===== src/rtl/issue_pkg.sv =====
// Shared types and sizing for the decode issue stage and its write scoreboard.
// Scalar source reads arrive already replicated across every vector element.
package issue_pkg;

    localparam int REG_SIZE  = 16;
    localparam int VEC_SIZE  = 4;
    localparam int SEL_BITS  = 5;
    localparam int CNT_BITS  = 2;
    localparam int CTRL_BITS = 8;
    localparam int NUM_REGS  = 2 ** SEL_BITS;

    typedef logic [SEL_BITS-1:0]                reg_idx_t;
    typedef logic [VEC_SIZE-1:0][REG_SIZE-1:0]  vec_t;
    typedef logic [CTRL_BITS-1:0]               ctrl_t;
    typedef logic [CNT_BITS-1:0]                cnt_t;

    localparam cnt_t CNT_MAX = '1;

    typedef struct packed {
        ctrl_t    ctrl;
        logic     regWrEn;
        reg_idx_t regToWrite;
        vec_t     op1;
        vec_t     op2;
    } issue_pkt_t;

endpackage


===== src/rtl/reg_scoreboard.sv =====
// Per-register count of issued-but-not-retired writes; reports busy sources and full destinations.
// Counters update one cycle after inc/dec; lookups are combinational on registered counts.
module reg_scoreboard
    import issue_pkg::*;
(
    input  logic     clk,
    input  logic     reset,
    input  reg_idx_t rd_sel1,
    input  reg_idx_t rd_sel2,
    input  reg_idx_t rd_dest,
    output logic     busy1,
    output logic     busy2,
    output logic     dest_full,
    input  logic     inc_vld,
    input  reg_idx_t inc_reg,
    input  logic     wb_vld,
    input  reg_idx_t wb_reg,
    input  logic     fl_vld,
    input  reg_idx_t fl_reg
);

    cnt_t                cnt     [NUM_REGS];
    cnt_t                cnt_nxt [NUM_REGS];
    logic [NUM_REGS-1:0] underflow;

    for (genvar r = 0; r < NUM_REGS; r++) begin : g_cnt
        logic                   inc;
        logic                   dec_wb;
        logic                   dec_fl;
        logic signed [CNT_BITS+1:0] sum;
        cnt_t                   nxt;

        assign inc    = inc_vld && (inc_reg == reg_idx_t'(r));
        assign dec_wb = wb_vld  && (wb_reg  == reg_idx_t'(r));
        assign dec_fl = fl_vld  && (fl_reg  == reg_idx_t'(r));

        // Two guard bits: the sign bit catches underflow, the next one anything above CNT_MAX.
        assign sum = $signed({2'b00, cnt[r]})
                   + $signed({{(CNT_BITS+1){1'b0}}, inc})
                   - $signed({{(CNT_BITS+1){1'b0}}, dec_wb})
                   - $signed({{(CNT_BITS+1){1'b0}}, dec_fl});

        always_comb begin
            nxt = sum[CNT_BITS-1:0];
            if (sum[CNT_BITS+1]) begin
                nxt = '0;
            end else if (sum[CNT_BITS]) begin
                nxt = CNT_MAX;
            end
        end

        assign cnt_nxt[r]   = nxt;
        assign underflow[r] = sum[CNT_BITS+1];
    end

    always_ff @(posedge clk or negedge reset) begin
        if (!reset) begin
            cnt <= '{default: '0};
        end else begin
            for (int r = 0; r < NUM_REGS; r++) begin
                cnt[r] <= cnt_nxt[r];
            end
        end
    end

    assign busy1     = (cnt[rd_sel1] != '0);
    assign busy2     = (cnt[rd_sel2] != '0);
    assign dest_full = (cnt[rd_dest] == CNT_MAX);

    // A retirement against an idle register means upstream lost track of its writes.
    assert property (@(posedge clk) disable iff (!reset) underflow == '0);

endmodule


===== src/rtl/decode_issue_stage.sv =====
// Holds a decoded instruction until its sources have no pending writes, then registers it for execute.
// One cycle accept-to-out_valid; in_ready drops on hazard, full destination, flush or occupied slot.
module decode_issue_stage
    import issue_pkg::*;
(
    input  logic                         clk,
    input  logic                         reset,
    input  logic                         in_valid,
    output logic                         in_ready,
    input  logic [SEL_BITS-1:0]          in_rSel1,
    input  logic [SEL_BITS-1:0]          in_rSel2,
    input  logic                         in_use1,
    input  logic                         in_use2,
    input  logic                         in_regWrEn,
    input  logic [SEL_BITS-1:0]          in_regToWrite,
    input  logic [CTRL_BITS-1:0]         in_ctrl,
    input  logic [VEC_SIZE*REG_SIZE-1:0] operand1,
    input  logic [VEC_SIZE*REG_SIZE-1:0] operand2,
    input  logic                         wb_valid,
    input  logic [SEL_BITS-1:0]          wb_reg,
    input  logic                         flush,
    output logic                         out_valid,
    input  logic                         out_ready,
    output logic [VEC_SIZE*REG_SIZE-1:0] out_op1,
    output logic [VEC_SIZE*REG_SIZE-1:0] out_op2,
    output logic [CTRL_BITS-1:0]         out_ctrl,
    output logic                         out_regWrEn,
    output logic [SEL_BITS-1:0]          out_regToWrite,
    output logic                         stall
);

    issue_pkt_t pkt;
    logic       busy1;
    logic       busy2;
    logic       dest_full;
    logic       hazard;
    logic       slot_free;
    logic       issue;

    reg_scoreboard u_sb (
        .clk       (clk),
        .reset     (reset),
        .rd_sel1   (in_rSel1),
        .rd_sel2   (in_rSel2),
        .rd_dest   (in_regToWrite),
        .busy1     (busy1),
        .busy2     (busy2),
        .dest_full (dest_full),
        .inc_vld   (issue && in_regWrEn),
        .inc_reg   (in_regToWrite),
        .wb_vld    (wb_valid),
        .wb_reg    (wb_reg),
        .fl_vld    (flush && out_valid && pkt.regWrEn),
        .fl_reg    (pkt.regToWrite)
    );

    // Registered counts only: a writeback this cycle still blocks, its data lands at this edge.
    assign hazard    = (in_use1 && busy1) || (in_use2 && busy2) || (in_regWrEn && dest_full);
    assign slot_free = !out_valid || (out_ready && !flush);
    assign in_ready  = reset && slot_free && !hazard && !flush;
    assign issue     = in_valid && in_ready;
    assign stall     = in_valid && !in_ready;

    always_ff @(posedge clk or negedge reset) begin
        if (!reset) begin
            out_valid <= 1'b0;
            pkt       <= '0;
        end else if (issue) begin
            out_valid <= 1'b1;
            pkt       <= '{ctrl: in_ctrl, regWrEn: in_regWrEn, regToWrite: in_regToWrite,
                           op1: vec_t'(operand1), op2: vec_t'(operand2)};
        end else if (out_ready || flush) begin
            out_valid <= 1'b0;
        end
    end

    assign out_op1        = pkt.op1;
    assign out_op2        = pkt.op2;
    assign out_ctrl       = pkt.ctrl;
    assign out_regWrEn    = pkt.regWrEn;
    assign out_regToWrite = pkt.regToWrite;

endmodule


===== config.mk =====
export PLATFORM = ihp-sg13g2
export DESIGN_NAME = decode_issue_stage
export DESIGN_NICKNAME = d
export VERILOG_FILES = /design/src/rtl/issue_pkg.sv /design/src/rtl/reg_scoreboard.sv /design/src/rtl/decode_issue_stage.sv
export SDC_FILE = /design/constraint.sdc
export NUM_CORES = 1
export LEC_CHECK = 0
export BUFFER_PORTS_ARGS = -buffer_cell sg13g2_buf_2
export CAP_MARGIN = 10
export CORE_AREA = 20 20 249 252
export DETAILED_ROUTE_END_ITERATION = 16
export DIE_AREA = 0 0 269 272
export GPL_TIMING_DRIVEN = 0
export PLACE_DENSITY = 0.68
export SYNTH_ARGS = -nofsm -noshare
export SYNTH_HDL_FRONTEND = slang
export SYNTH_SLANG_ARGS = --single-unit

===== constraint.sdc =====
create_clock -name clk -period 1.95 [get_ports clk]
set_input_delay 0.195 -clock clk [delete_from_list [all_inputs] [get_ports clk]]
set_output_delay 0.195 -clock clk [all_outputs]
set_load 0.1 [all_outputs]

==> impl_metrics.env, run 1 <==
export IMPL_outcome="complete, but fails checks"
export IMPL_violations="negative setup slack"
export IMPL_ys_types=38
export IMPL_grt_usage_pct=11.6
export IMPL_required_ps=2140
export IMPL_clock_latency_ps=310
export IMPL_cts_clk_slew_worst_paths_ps=30
export IMPL_post_route_period_util_pct=103
export IMPL_final_common_cell="buf_2"
export IMPL_die_w_um=269
export IMPL_core_area_sq_mm=0.0518
export IMPL_hold_path_class="primary input to flop"
export IMPL_synth_top_area_cell="dfrbpq_1"
export IMPL_critPathArrivalTime_ps=2200
export IMPL_clock_skew_ps=21.5
export IMPL_grt_max_degree=9
export IMPL_setup_tns_ps=-2030
export IMPL_drtAntennaViolNets=0
export IMPL_final_cell_mix="buf_2 (336), dfrbpq_1 (179), mux2_1 (138)"
export IMPL_well_tap_count=0
export IMPL_synth_nets=1557
export IMPL_ys_warnings_count=1
export IMPL_clock_path_buffers=3
export IMPL_htreeDepth=2
export IMPL_max_freq_mhz=497
export IMPL_portBuffers=298
export IMPL_cts_buffers=31
export IMPL_routed_via_density=6.91
export IMPL_cts_tree="done"
export IMPL_n_antenna_cell=0
export IMPL_final_min_clock_period_ps=2010
export IMPL_crit_path_end_kind="flop"
export IMPL_reg2reg_depth=17
export IMPL_slew_headroom_pct=83.9
export IMPL_r2r_end="out_valid"
export IMPL_synthTopCellsByArea="dfrbpq_1 (43%), mux2_1 (11%), o21ai_1 (4.3%)"
export IMPL_hpwl_um=54300
export IMPL_drive_gt1_share_pct=29.8
export IMPL_maxSlewViolCount=0
export IMPL_synth_top_area_share_pct=43.4
export IMPL_r2r_start="u_sb.cnt[25]"
export IMPL_setup_viol=66
export IMPL_yosysSeqAreaShare_pct=43.4
export IMPL_seq_area_sq_mm=0.0102
export IMPL_cts_root_buf="buf_8"
export IMPL_syn_area_sq_mm=0.0234
export IMPL_p_total_mw=16.9
export IMPL_fanout_violations=0
export IMPL_ff2ff_setup_slack_ps=-60
export IMPL_gp_congestion=0.614
export IMPL_drt_pass1_iter_count=5
export IMPL_rows=60
export IMPL_die_h_um=272
export IMPL_fillers=2688
export IMPL_crit_fanout=8
export IMPL_p_leak_nw=1630
export IMPL_wl_per_cell_um=37.3
export IMPL_ys_ff_latch=207
export IMPL_grt_pass1_vias=12246
export IMPL_timing_final_hold_violations=0
export IMPL_hp_start="operand1[10]"
export IMPL_drc_errors=0
export IMPL_synth_cells=1392
export IMPL_initial_core_util_pct=45.1
export IMPL_grt_overflow=0
export IMPL_num_io_pins=310
export IMPL_clkSinkCount=207
export IMPL_p_per_area_mw_per_mm2=565
export IMPL_die_area_sq_mm=0.0732
export IMPL_whs_endpoint="out_op1[10]"
export IMPL_area_growth_pct=27.7
export IMPL_rsz0062_at_grt="yes"
export IMPL_multi_input_area_sq_mm=0.0114
export IMPL_peakVddDrop_mv=8.50
export IMPL_cp_start_kind="primary input"
export IMPL_drt_iter0_drc=929
export IMPL_criticalPathCategory="primary input to flop"
export IMPL_layout_nets=1999
export IMPL_antenna_found_initial=0
export IMPL_worst_slew_pin_slew_ps=405
export IMPL_maxCapViolCount=0
export IMPL_setup_ws_ps=-62.3
export IMPL_vias=12672
export IMPL_syn_avg_cell_area_sq_um=16.8
export IMPL_grt_pass1_wl_um=95700
export IMPL_drt_total_wl_um=68500
export IMPL_pre_cts_slack_ps=-1660
export IMPL_holdPathStages=2
export IMPL_post_route_util_pct=57.6
## cell type report
cell class	instances	share of cell area, %
Buffer	111	6.22
Multi-Input combinational cell	1013	38.1
Clock inverter	1	0.0182
Timing Repair Buffer	445	16.4
Inverter	25	0.456
Sequential cell	207	34.1
Clock buffer	33	4.65
## logic make-up after synthesis
logic type	Yosys count	share of synthesized area, %
flip-flops	207	43.4
multiplexers	148	12.1
AND/OR/NAND/NOR	566	22.2
AO/OA/AOI/OAI	267	11.5
XOR/XNOR	32	1.99
buffers and inverters	172	8.81
## per-stage QoR
| stage | hold WS [ps] | cell area, sq um | std cells |
|---|---|---|---|
| after detailed placement | 309 | 26800 | 1782 |
| after global placement | 308 | 26200 | 1690 |
| after CTS | 51.8 | 29000 | 1813 |
| after floorplan | 292 | 23500 | 1392 |
| after global routing | 49.2 | 29800 | 1835 |
| final | 75.1 | 29800 | 1835 |
## sequential cells by signal (all words and copies together) (netlist names)
signal / flops
out_op1: 64
out_op2: 64
u_sb.cnt: 64
out_ctrl: 8
out_regToWrite: 5
out_regWrEn: 1
out_valid: 1
## cell usage after synthesis
master,instances
or2_1,16
nor4_2,1
buf_2,41
nor3_1,38
xnor2_1,11
or4_1,15
nand4_1,31
nor2b_2,4
nor2_2,6
and3_1,2
xor2_1,21
a21o_1,15
o21ai_1,110
mux2_2,3
buf_4,19
mux4_1,7
nor2b_1,31
buf_8,16
nand3_1,62
a221oi_1,20
inv_1,25
nand2b_1,24
or3_1,30
buf_16,10
a21oi_1,62
nand2_1,96
a21oi_2,1
a22oi_1,59
nand3b_1,36
nor2_1,133
nor3_2,1
and2_1,28
buf_1,61
mux2_1,138
dfrbpq_1,207
or3_2,1
nor4_1,10
and4_1,1
## repair_timing
item	in CTS	in global routing
pin swaps	23	45
gates cloned	0	0
hold buffers	0	0
resized for setup	119	102
setup buffers	15	43
setup endpoints to repair	209	196
## how the worst max path moves through the flow
stage / startpoint / end / slack [ps] / cells after the start
floorplan: in_rSel1[0] / stall / -50 / 12
global placement: reset / out_regWrEn / -2460 / 9
detailed placement: reset / out_op2[43] / -1660 / 17
global route: u_sb.cnt[11] / stall / -110 / 12
finish: in_regToWrite[0] / out_valid / -60 / 20
CTS: u_sb.cnt[60] / stall / -110 / 13
## report_power, final
group          internal (mW)  total, mW  switching, mW
sequential              7.06       7.45          0.388
combinational           1.52       5.91           4.39
clock                   2.26       3.52           1.25
## per-layer routing
metal / track usage, % / wire length, um
Metal3: 17.8 / 28700
Metal5: 0.286 / 723
Metal2: 28.0 / 33300
Metal4: 1.31 / 5770
## critical path: stages
cell	delay, ps
buf_4	100
buf_8	90
buf_4	120
buf_8	100
buf_8	80
a221oi_1	110
nor4_2	200
a22oi_1	150
and2_1	130
buf_8	90
nor2_2	60
buf_2	90
a21oi_2	80
buf_8	110
buf_16	80
buf_16	90
buf_16	80
buf_16	80
buf_16	70
or2_1	90
No activity file was read; power rests on OpenSTA's default activity.
==> run 2: changes to the inputs <==
GPL_TIMING_DRIVEN = default   (was 0)
==> run 2 against run 1 <==
Effect of this change:
- the flow now finishes without violations
- global-route usage fell by 1.2 points
- die area unchanged
- non-clock buffer count is 19 lower
- hold slack better by 6.9 ps
- final cell count down 1.0%
- register-to-register slack better by 100 ps
- largest power group unchanged
- highest routed layer unchanged
==> impl_metrics.env, run 2 (synthesized netlist as in run 1, its figures left out) <==
export IMPL_n_antenna_cell=0
export IMPL_cts_clk_slew_worst_paths_ps=30
export IMPL_criticalPathCategory="flop to flop"
export IMPL_reg2reg_depth=12
export IMPL_holdPathStages=2
export IMPL_setup_tns_ps=0
export IMPL_htreeDepth=2
export IMPL_cp_start_kind="flop"
export IMPL_setup_ws_ps=40.7
export IMPL_post_route_period_util_pct=97.9
export IMPL_sw_frac_of_total_pct=35.4
export IMPL_hp_start="operand1[56]"
export IMPL_drtAntennaViolNets=0
export IMPL_core_area_sq_mm=0.0518
export IMPL_combPwrFrac_pct=34.0
export IMPL_die_w_um=269
export IMPL_hold_path_class="primary input to flop"
export IMPL_place_inst=1760
export IMPL_num_io_pins=310
export IMPL_whs_endpoint="out_op1[56]"
export IMPL_critPathArrivalTime_ps=2080
export IMPL_layout_nets=1980
export IMPL_well_tap_count=0
export IMPL_p_per_area_mw_per_mm2=591
export IMPL_hpwl_um=49700
export IMPL_clkPwrFrac_pct=21.0
export IMPL_clock_path_buffers=3
export IMPL_pre_cts_slack_ps=-23.7
export IMPL_area_growth_pct=19.9
export IMPL_worst_slew_pin_slew_ps=375
export IMPL_ff2ff_setup_slack_ps=40
export IMPL_fanout_violations=0
export IMPL_postCtsHoldBufs=0
export IMPL_peakVddDrop_mv=14.0
export IMPL_drc_errors=0
export IMPL_place_area_sq_mm=0.0263
export IMPL_switching_power_mw=5.86
export IMPL_instances_no_fill=1816
export IMPL_maxSlewViolCount=0
export IMPL_grt_pass1_wl_um=87500
export IMPL_r2r_start="u_sb.cnt[57]"
export IMPL_grt_max_degree=9
export IMPL_outcome="finished clean"
export IMPL_portBuffers=309
export IMPL_p_leak_nw=1680
export IMPL_crit_path_end_kind="flop"
export IMPL_die_h_um=272
export IMPL_rows=60
export IMPL_final_common_cell="buf_2"
export IMPL_drt_total_wl_um=60800
export IMPL_cts_tree="done"
export IMPL_antenna_found_initial=0
export IMPL_p_total_mw=16.5
export IMPL_gp_congestion=0.598
export IMPL_cts_root_buf="buf_8"
export IMPL_clock_latency_ps=300
export IMPL_postLayoutCellArea_sq_mm=0.0280
export IMPL_drt_pass1_iter_count=5
export IMPL_drive_gt1_share_pct=25.5
export IMPL_rsz0062_at_grt="yes"
export IMPL_setup_viol=0
export IMPL_grt_usage_pct=10.4
export IMPL_clkSinkCount=207
export IMPL_r2r_end="out_regWrEn"
export IMPL_initial_core_util_pct=45.1
export IMPL_routed_via_density=6.62
export IMPL_clock_skew_ps=10.0
export IMPL_vias=12020
export IMPL_cts_buffers=31
export IMPL_wl_per_cell_um=33.5
export IMPL_internal_power_mw=10.7
export IMPL_drt_iter0_drc=893
export IMPL_grt_overflow=0
export IMPL_grt_pass1_vias=11762
export IMPL_final_cell_mix="buf_2 (341), dfrbpq_1 (197), buf_1 (162)"
export IMPL_timing_final_hold_violations=0
export IMPL_p_seq_share_pct=45.0
export IMPL_required_ps=2120
export IMPL_maxCapViolCount=0
export IMPL_crit_fanout=6
export IMPL_max_freq_mhz=524
export IMPL_slew_headroom_pct=85.0
export IMPL_die_area_sq_mm=0.0732
export IMPL_final_min_clock_period_ps=1910
-- run 2: changes by cell type in the layout (fill, tap and decap cells not counted), sizes merged --
| cell | before | now |
|---|---|---|
| buf | 589 | 570 |
-- run 2: per-layer routing --
layer / wire length (um) / GRT usage [%] / up-vias
Metal5: 143 / 0.0608 / -
Metal4: 3920 / 0.613 / 11
Metal3: 25800 / 15.9 / 514
Metal2: 30900 / 26.2 / 5573
Metal1: - / - / 5922
-- run 2: repair_timing --
action	4_1_cts	5_1_grt
pin swaps	11	17
resized for setup	17	29
endpoints found under the setup margin	3	142
setup buffers	4	20
-- run 2: final cells by class --
cell class	instances	area [sq um]
fillers	2846	23800
flip-flops and latches	207	10200
inverters	25	136
repair buffers	537	5020
multi-input cells	1013	11300
clock buffers	33	1390
clock inverters	1	5.44
-- run 2: how the worst max path moves through the flow --
stage                     startpoint           end  slack [ps]  cells after the start
finish                  u_sb.cnt[57]   out_regWrEn          40                     12
global route            u_sb.cnt[57]      in_ready         -80                     10
CTS                     u_sb.cnt[29]      in_ready          -8                     11
detailed placement  in_regToWrite[0]  u_sb.cnt[31]         -20                     10
global placement        u_sb.cnt[45]   out_regWrEn          -9                     11
floorplan                in_rSel1[0]         stall         -50                     12
-- run 2: through the flow --
stage / util (%) / hold WS (ps)
2_1_floorplan: - / 292
3_3_place_gp: 50.7 / 307
3_5_place_dp: 50.7 / 308
4_1_cts: 53.6 / 52.0
5_1_grt: 54.1 / 46.1
6_report: 54.1 / 82.0
-- run 2: worst max-delay path, cell delays in order (launching register included) --
cell and delay (ps):
dfrbpq_2 200, nor2_2 130, mux4_1 190, or4_1 80
nand3_1 120, buf_1 100, buf_1 60, or3_2 200
nor3_2 190, buf_8 130, nand4_1 210, buf_2 140
o21ai_1 30
-- run 2: power by group through the flow --
stage | clock network [mW] | registers (mW) | logic, mW
after CTS | 3.52 | 7.46 | 5.62
after global placement | 0 | 7.48 | 5.57
after detailed placement | 0 | 7.48 | 5.62
after floorplan | 0 | 10.5 | 1.20
after global routing | 3.66 | 7.54 | 5.81
final | 3.47 | 7.45 | 5.62
==> run 3: changes to the inputs <==
==> constraint.sdc (replaced) <==
create_clock -name clk -period 2.1 [get_ports clk]
set_input_delay 0.105 -clock clk [delete_from_list [all_inputs] [get_ports clk]]
set_output_delay 0.105 -clock clk [all_outputs]
set_load 0.1 [all_outputs]
==> run 3 against run 2 <==
Effect of this change:
- non-clock buffer count grew 67
- setup slack better by 79 ps
- sequential share of layout area is 1.7 points lower
- utilization increased by 2.6 points
- wire length grew 8.6%
- highest routed layer unchanged
- clock power shrank 6.3%
- register-to-register slack better by 80 ps
- sequential cell count unchanged
- die area did not move
- clock skew about the same
- count of clock-buffer cells in the layout unchanged
- largest power group unchanged
==> impl_metrics.env, run 3 (synthesized netlist as in run 1, its figures left out) <==
export IMPL_worst_slew_pin_slew_ps=470
export IMPL_htreeDepth=2
export IMPL_crit_fanout=8
export IMPL_vias=12684
export IMPL_cp_slowest_cell="nor4_2"
export IMPL_cts_root_buf="buf_8"
export IMPL_grt_max_degree=9
export IMPL_pre_cts_slack_ps=-30.9
export IMPL_maxSlewViolCount=0
export IMPL_drt_iter0_drc=931
export IMPL_die_area_sq_mm=0.0732
export IMPL_drive_gt1_share_pct=21.3
export IMPL_p_leak_nw=1650
export IMPL_hold_path_class="primary input to flop"
export IMPL_criticalPathCategory="flop to flop"
export IMPL_routed_via_density=6.74
export IMPL_ff2ff_setup_slack_ps=120
export IMPL_post_route_period_util_pct=94.3
export IMPL_setup_viol=0
export IMPL_internal_power_mw=10.0
export IMPL_gp_congestion=0.608
export IMPL_required_ps=2280
export IMPL_critPathArrivalTime_ps=2160
export IMPL_well_tap_count=0
export IMPL_layout_nets=2047
export IMPL_final_common_cell="buf_2"
export IMPL_wl_metal4_um=3990
export IMPL_crit_path_end_kind="flop"
export IMPL_slew_headroom_pct=81.3
export IMPL_grt_pass1_wl_um=95900
export IMPL_p_seq_share_pct=44.7
export IMPL_sw_frac_of_total_pct=35.8
export IMPL_grt_pass1_vias=12460
export IMPL_drt_pass1_iter_count=5
export IMPL_drt_total_wl_um=66000
export IMPL_clkPwrFrac_pct=20.8
export IMPL_die_w_um=269
export IMPL_crit_chain="buf_1 -> and2_1 -> a221oi_1 -> nor4_2 -> a22oi_1 -> and2_2 -> nor2_2 -> a21oi_2 -> buf_8 -> buf_2 -> buf_2 -> mux2_1"
export IMPL_timing_final_hold_violations=0
export IMPL_maxCapViolCount=0
export IMPL_postLayoutCellArea_sq_mm=0.0293
export IMPL_combPwrFrac_pct=34.4
export IMPL_die_h_um=272
export IMPL_final_min_clock_period_ps=1980
export IMPL_antenna_found_initial=0
export IMPL_clkSinkCount=207
export IMPL_dr_wl_metal3_um=27100
export IMPL_cp_common_cell="buf_2"
export IMPL_wl_per_cell_um=35.1
export IMPL_max_freq_mhz=505
export IMPL_grt_usage_pct=11.3
export IMPL_drt_metal2_wl_um=34800
export IMPL_p_per_area_mw_per_mm2=532
export IMPL_slowest_delay_ps=240
export IMPL_peakVddDrop_mv=9.36
export IMPL_num_io_pins=310
export IMPL_clock_latency_ps=300
export IMPL_cts_tree="done"
export IMPL_n_antenna_cell=0
export IMPL_setup_ws_ps=120
export IMPL_area_growth_pct=25.5
export IMPL_place_area_sq_mm=0.0256
export IMPL_cts_buffers=31
export IMPL_cp_start_kind="flop"
export IMPL_initial_core_util_pct=45.1
export IMPL_cts_clk_slew_worst_paths_ps=30
export IMPL_core_area_sq_mm=0.0518
export IMPL_setup_tns_ps=0
export IMPL_rsz0062_at_grt="no"
export IMPL_clock_skew_ps=10.3
export IMPL_drc_errors=0
export IMPL_switching_power_mw=5.59
export IMPL_fanout_violations=0
export IMPL_p_total_mw=15.6
export IMPL_hpwl_um=49900
export IMPL_rows=60
export IMPL_highest_layer="Metal5"
export IMPL_outcome="finished clean"
export IMPL_grt_overflow=0
export IMPL_final_cell_mix="buf_2 (331), dfrbpq_1 (207), mux2_1 (138)"
export IMPL_portBuffers=309
export IMPL_drtAntennaViolNets=0
export IMPL_clock_path_buffers=3
## run 3: worst paths after layout
kind | cells past startpoint | to | start
max in group asynchronous | 6 | u_sb.cnt[15] | reset
hold reg to reg | 1 | out_op2[28] | out_op2[28]
setup reg to reg | 12 | out_op2[62] | u_sb.cnt[29]
min in group asynchronous | 2 | out_op1[4] | reset
setup / recovery | 12 | out_op2[62] | u_sb.cnt[29]
hold / removal | 2 | out_regToWrite[2] | in_regToWrite[2]
## run 3: area by class of cell
class | instances | area, sq um
clock buffers | 33 | 1390
repair buffers | 604 | 6470
inverters | 25 | 136
fillers | 2657 | 22500
multi-input cells | 1013 | 11200
clock inverters | 1 | 5.44
flip-flops and latches | 207 | 10100
## run 3: repair_timing
item                       4_1_cts  5_1_grt
setup endpoints to repair        1       40
setup buffers                    0        4
hold buffers                   135        2
pin swaps                        0        6
gates resized for setup          1        7
hold endpoints to repair       135        2
## run 3: per-layer routing
| metal | GRT usage [%] | up-vias |
|---|---|---|
| Metal2 | 29.6 | 6005 |
| Metal4 | 0.494 | 16 |
| Metal1 | - | 6060 |
| Metal3 | 16.7 | 603 |
| Metal5 | 0 | - |
## run 3: per-stage QoR
stage | util, % | cells | hold slack (ps)
2_1_floorplan | - | 1392 | 202
4_1_cts | 56.4 | 1877 | 3.69
5_1_grt | 56.6 | 1883 | 15.0
3_5_place_dp | 49.5 | 1708 | 294
6_report | 56.6 | 1883 | 41.8
3_3_place_gp | 49.5 | 1708 | 293
## run 3: power by group through the flow
stage               combinational, mW  sequential (mW)  clock (mW)
floorplan                        1.11             9.78           0
global placement                 5.10             6.97           0
detailed placement               5.16             6.97           0
CTS                              5.32             6.95        3.25
global route                     5.53             7.05        3.40
finish                           5.37             6.98        3.25
## run 3: worst max-delay path, delay by kind of cell, from the launching register on
family	cells	cell delay, ps
buffers and inverters	4	520
muxes	1	160
and+or+nand+nor	4	660
DFF	1	180
AOI/OAI and AO/OA	3	330
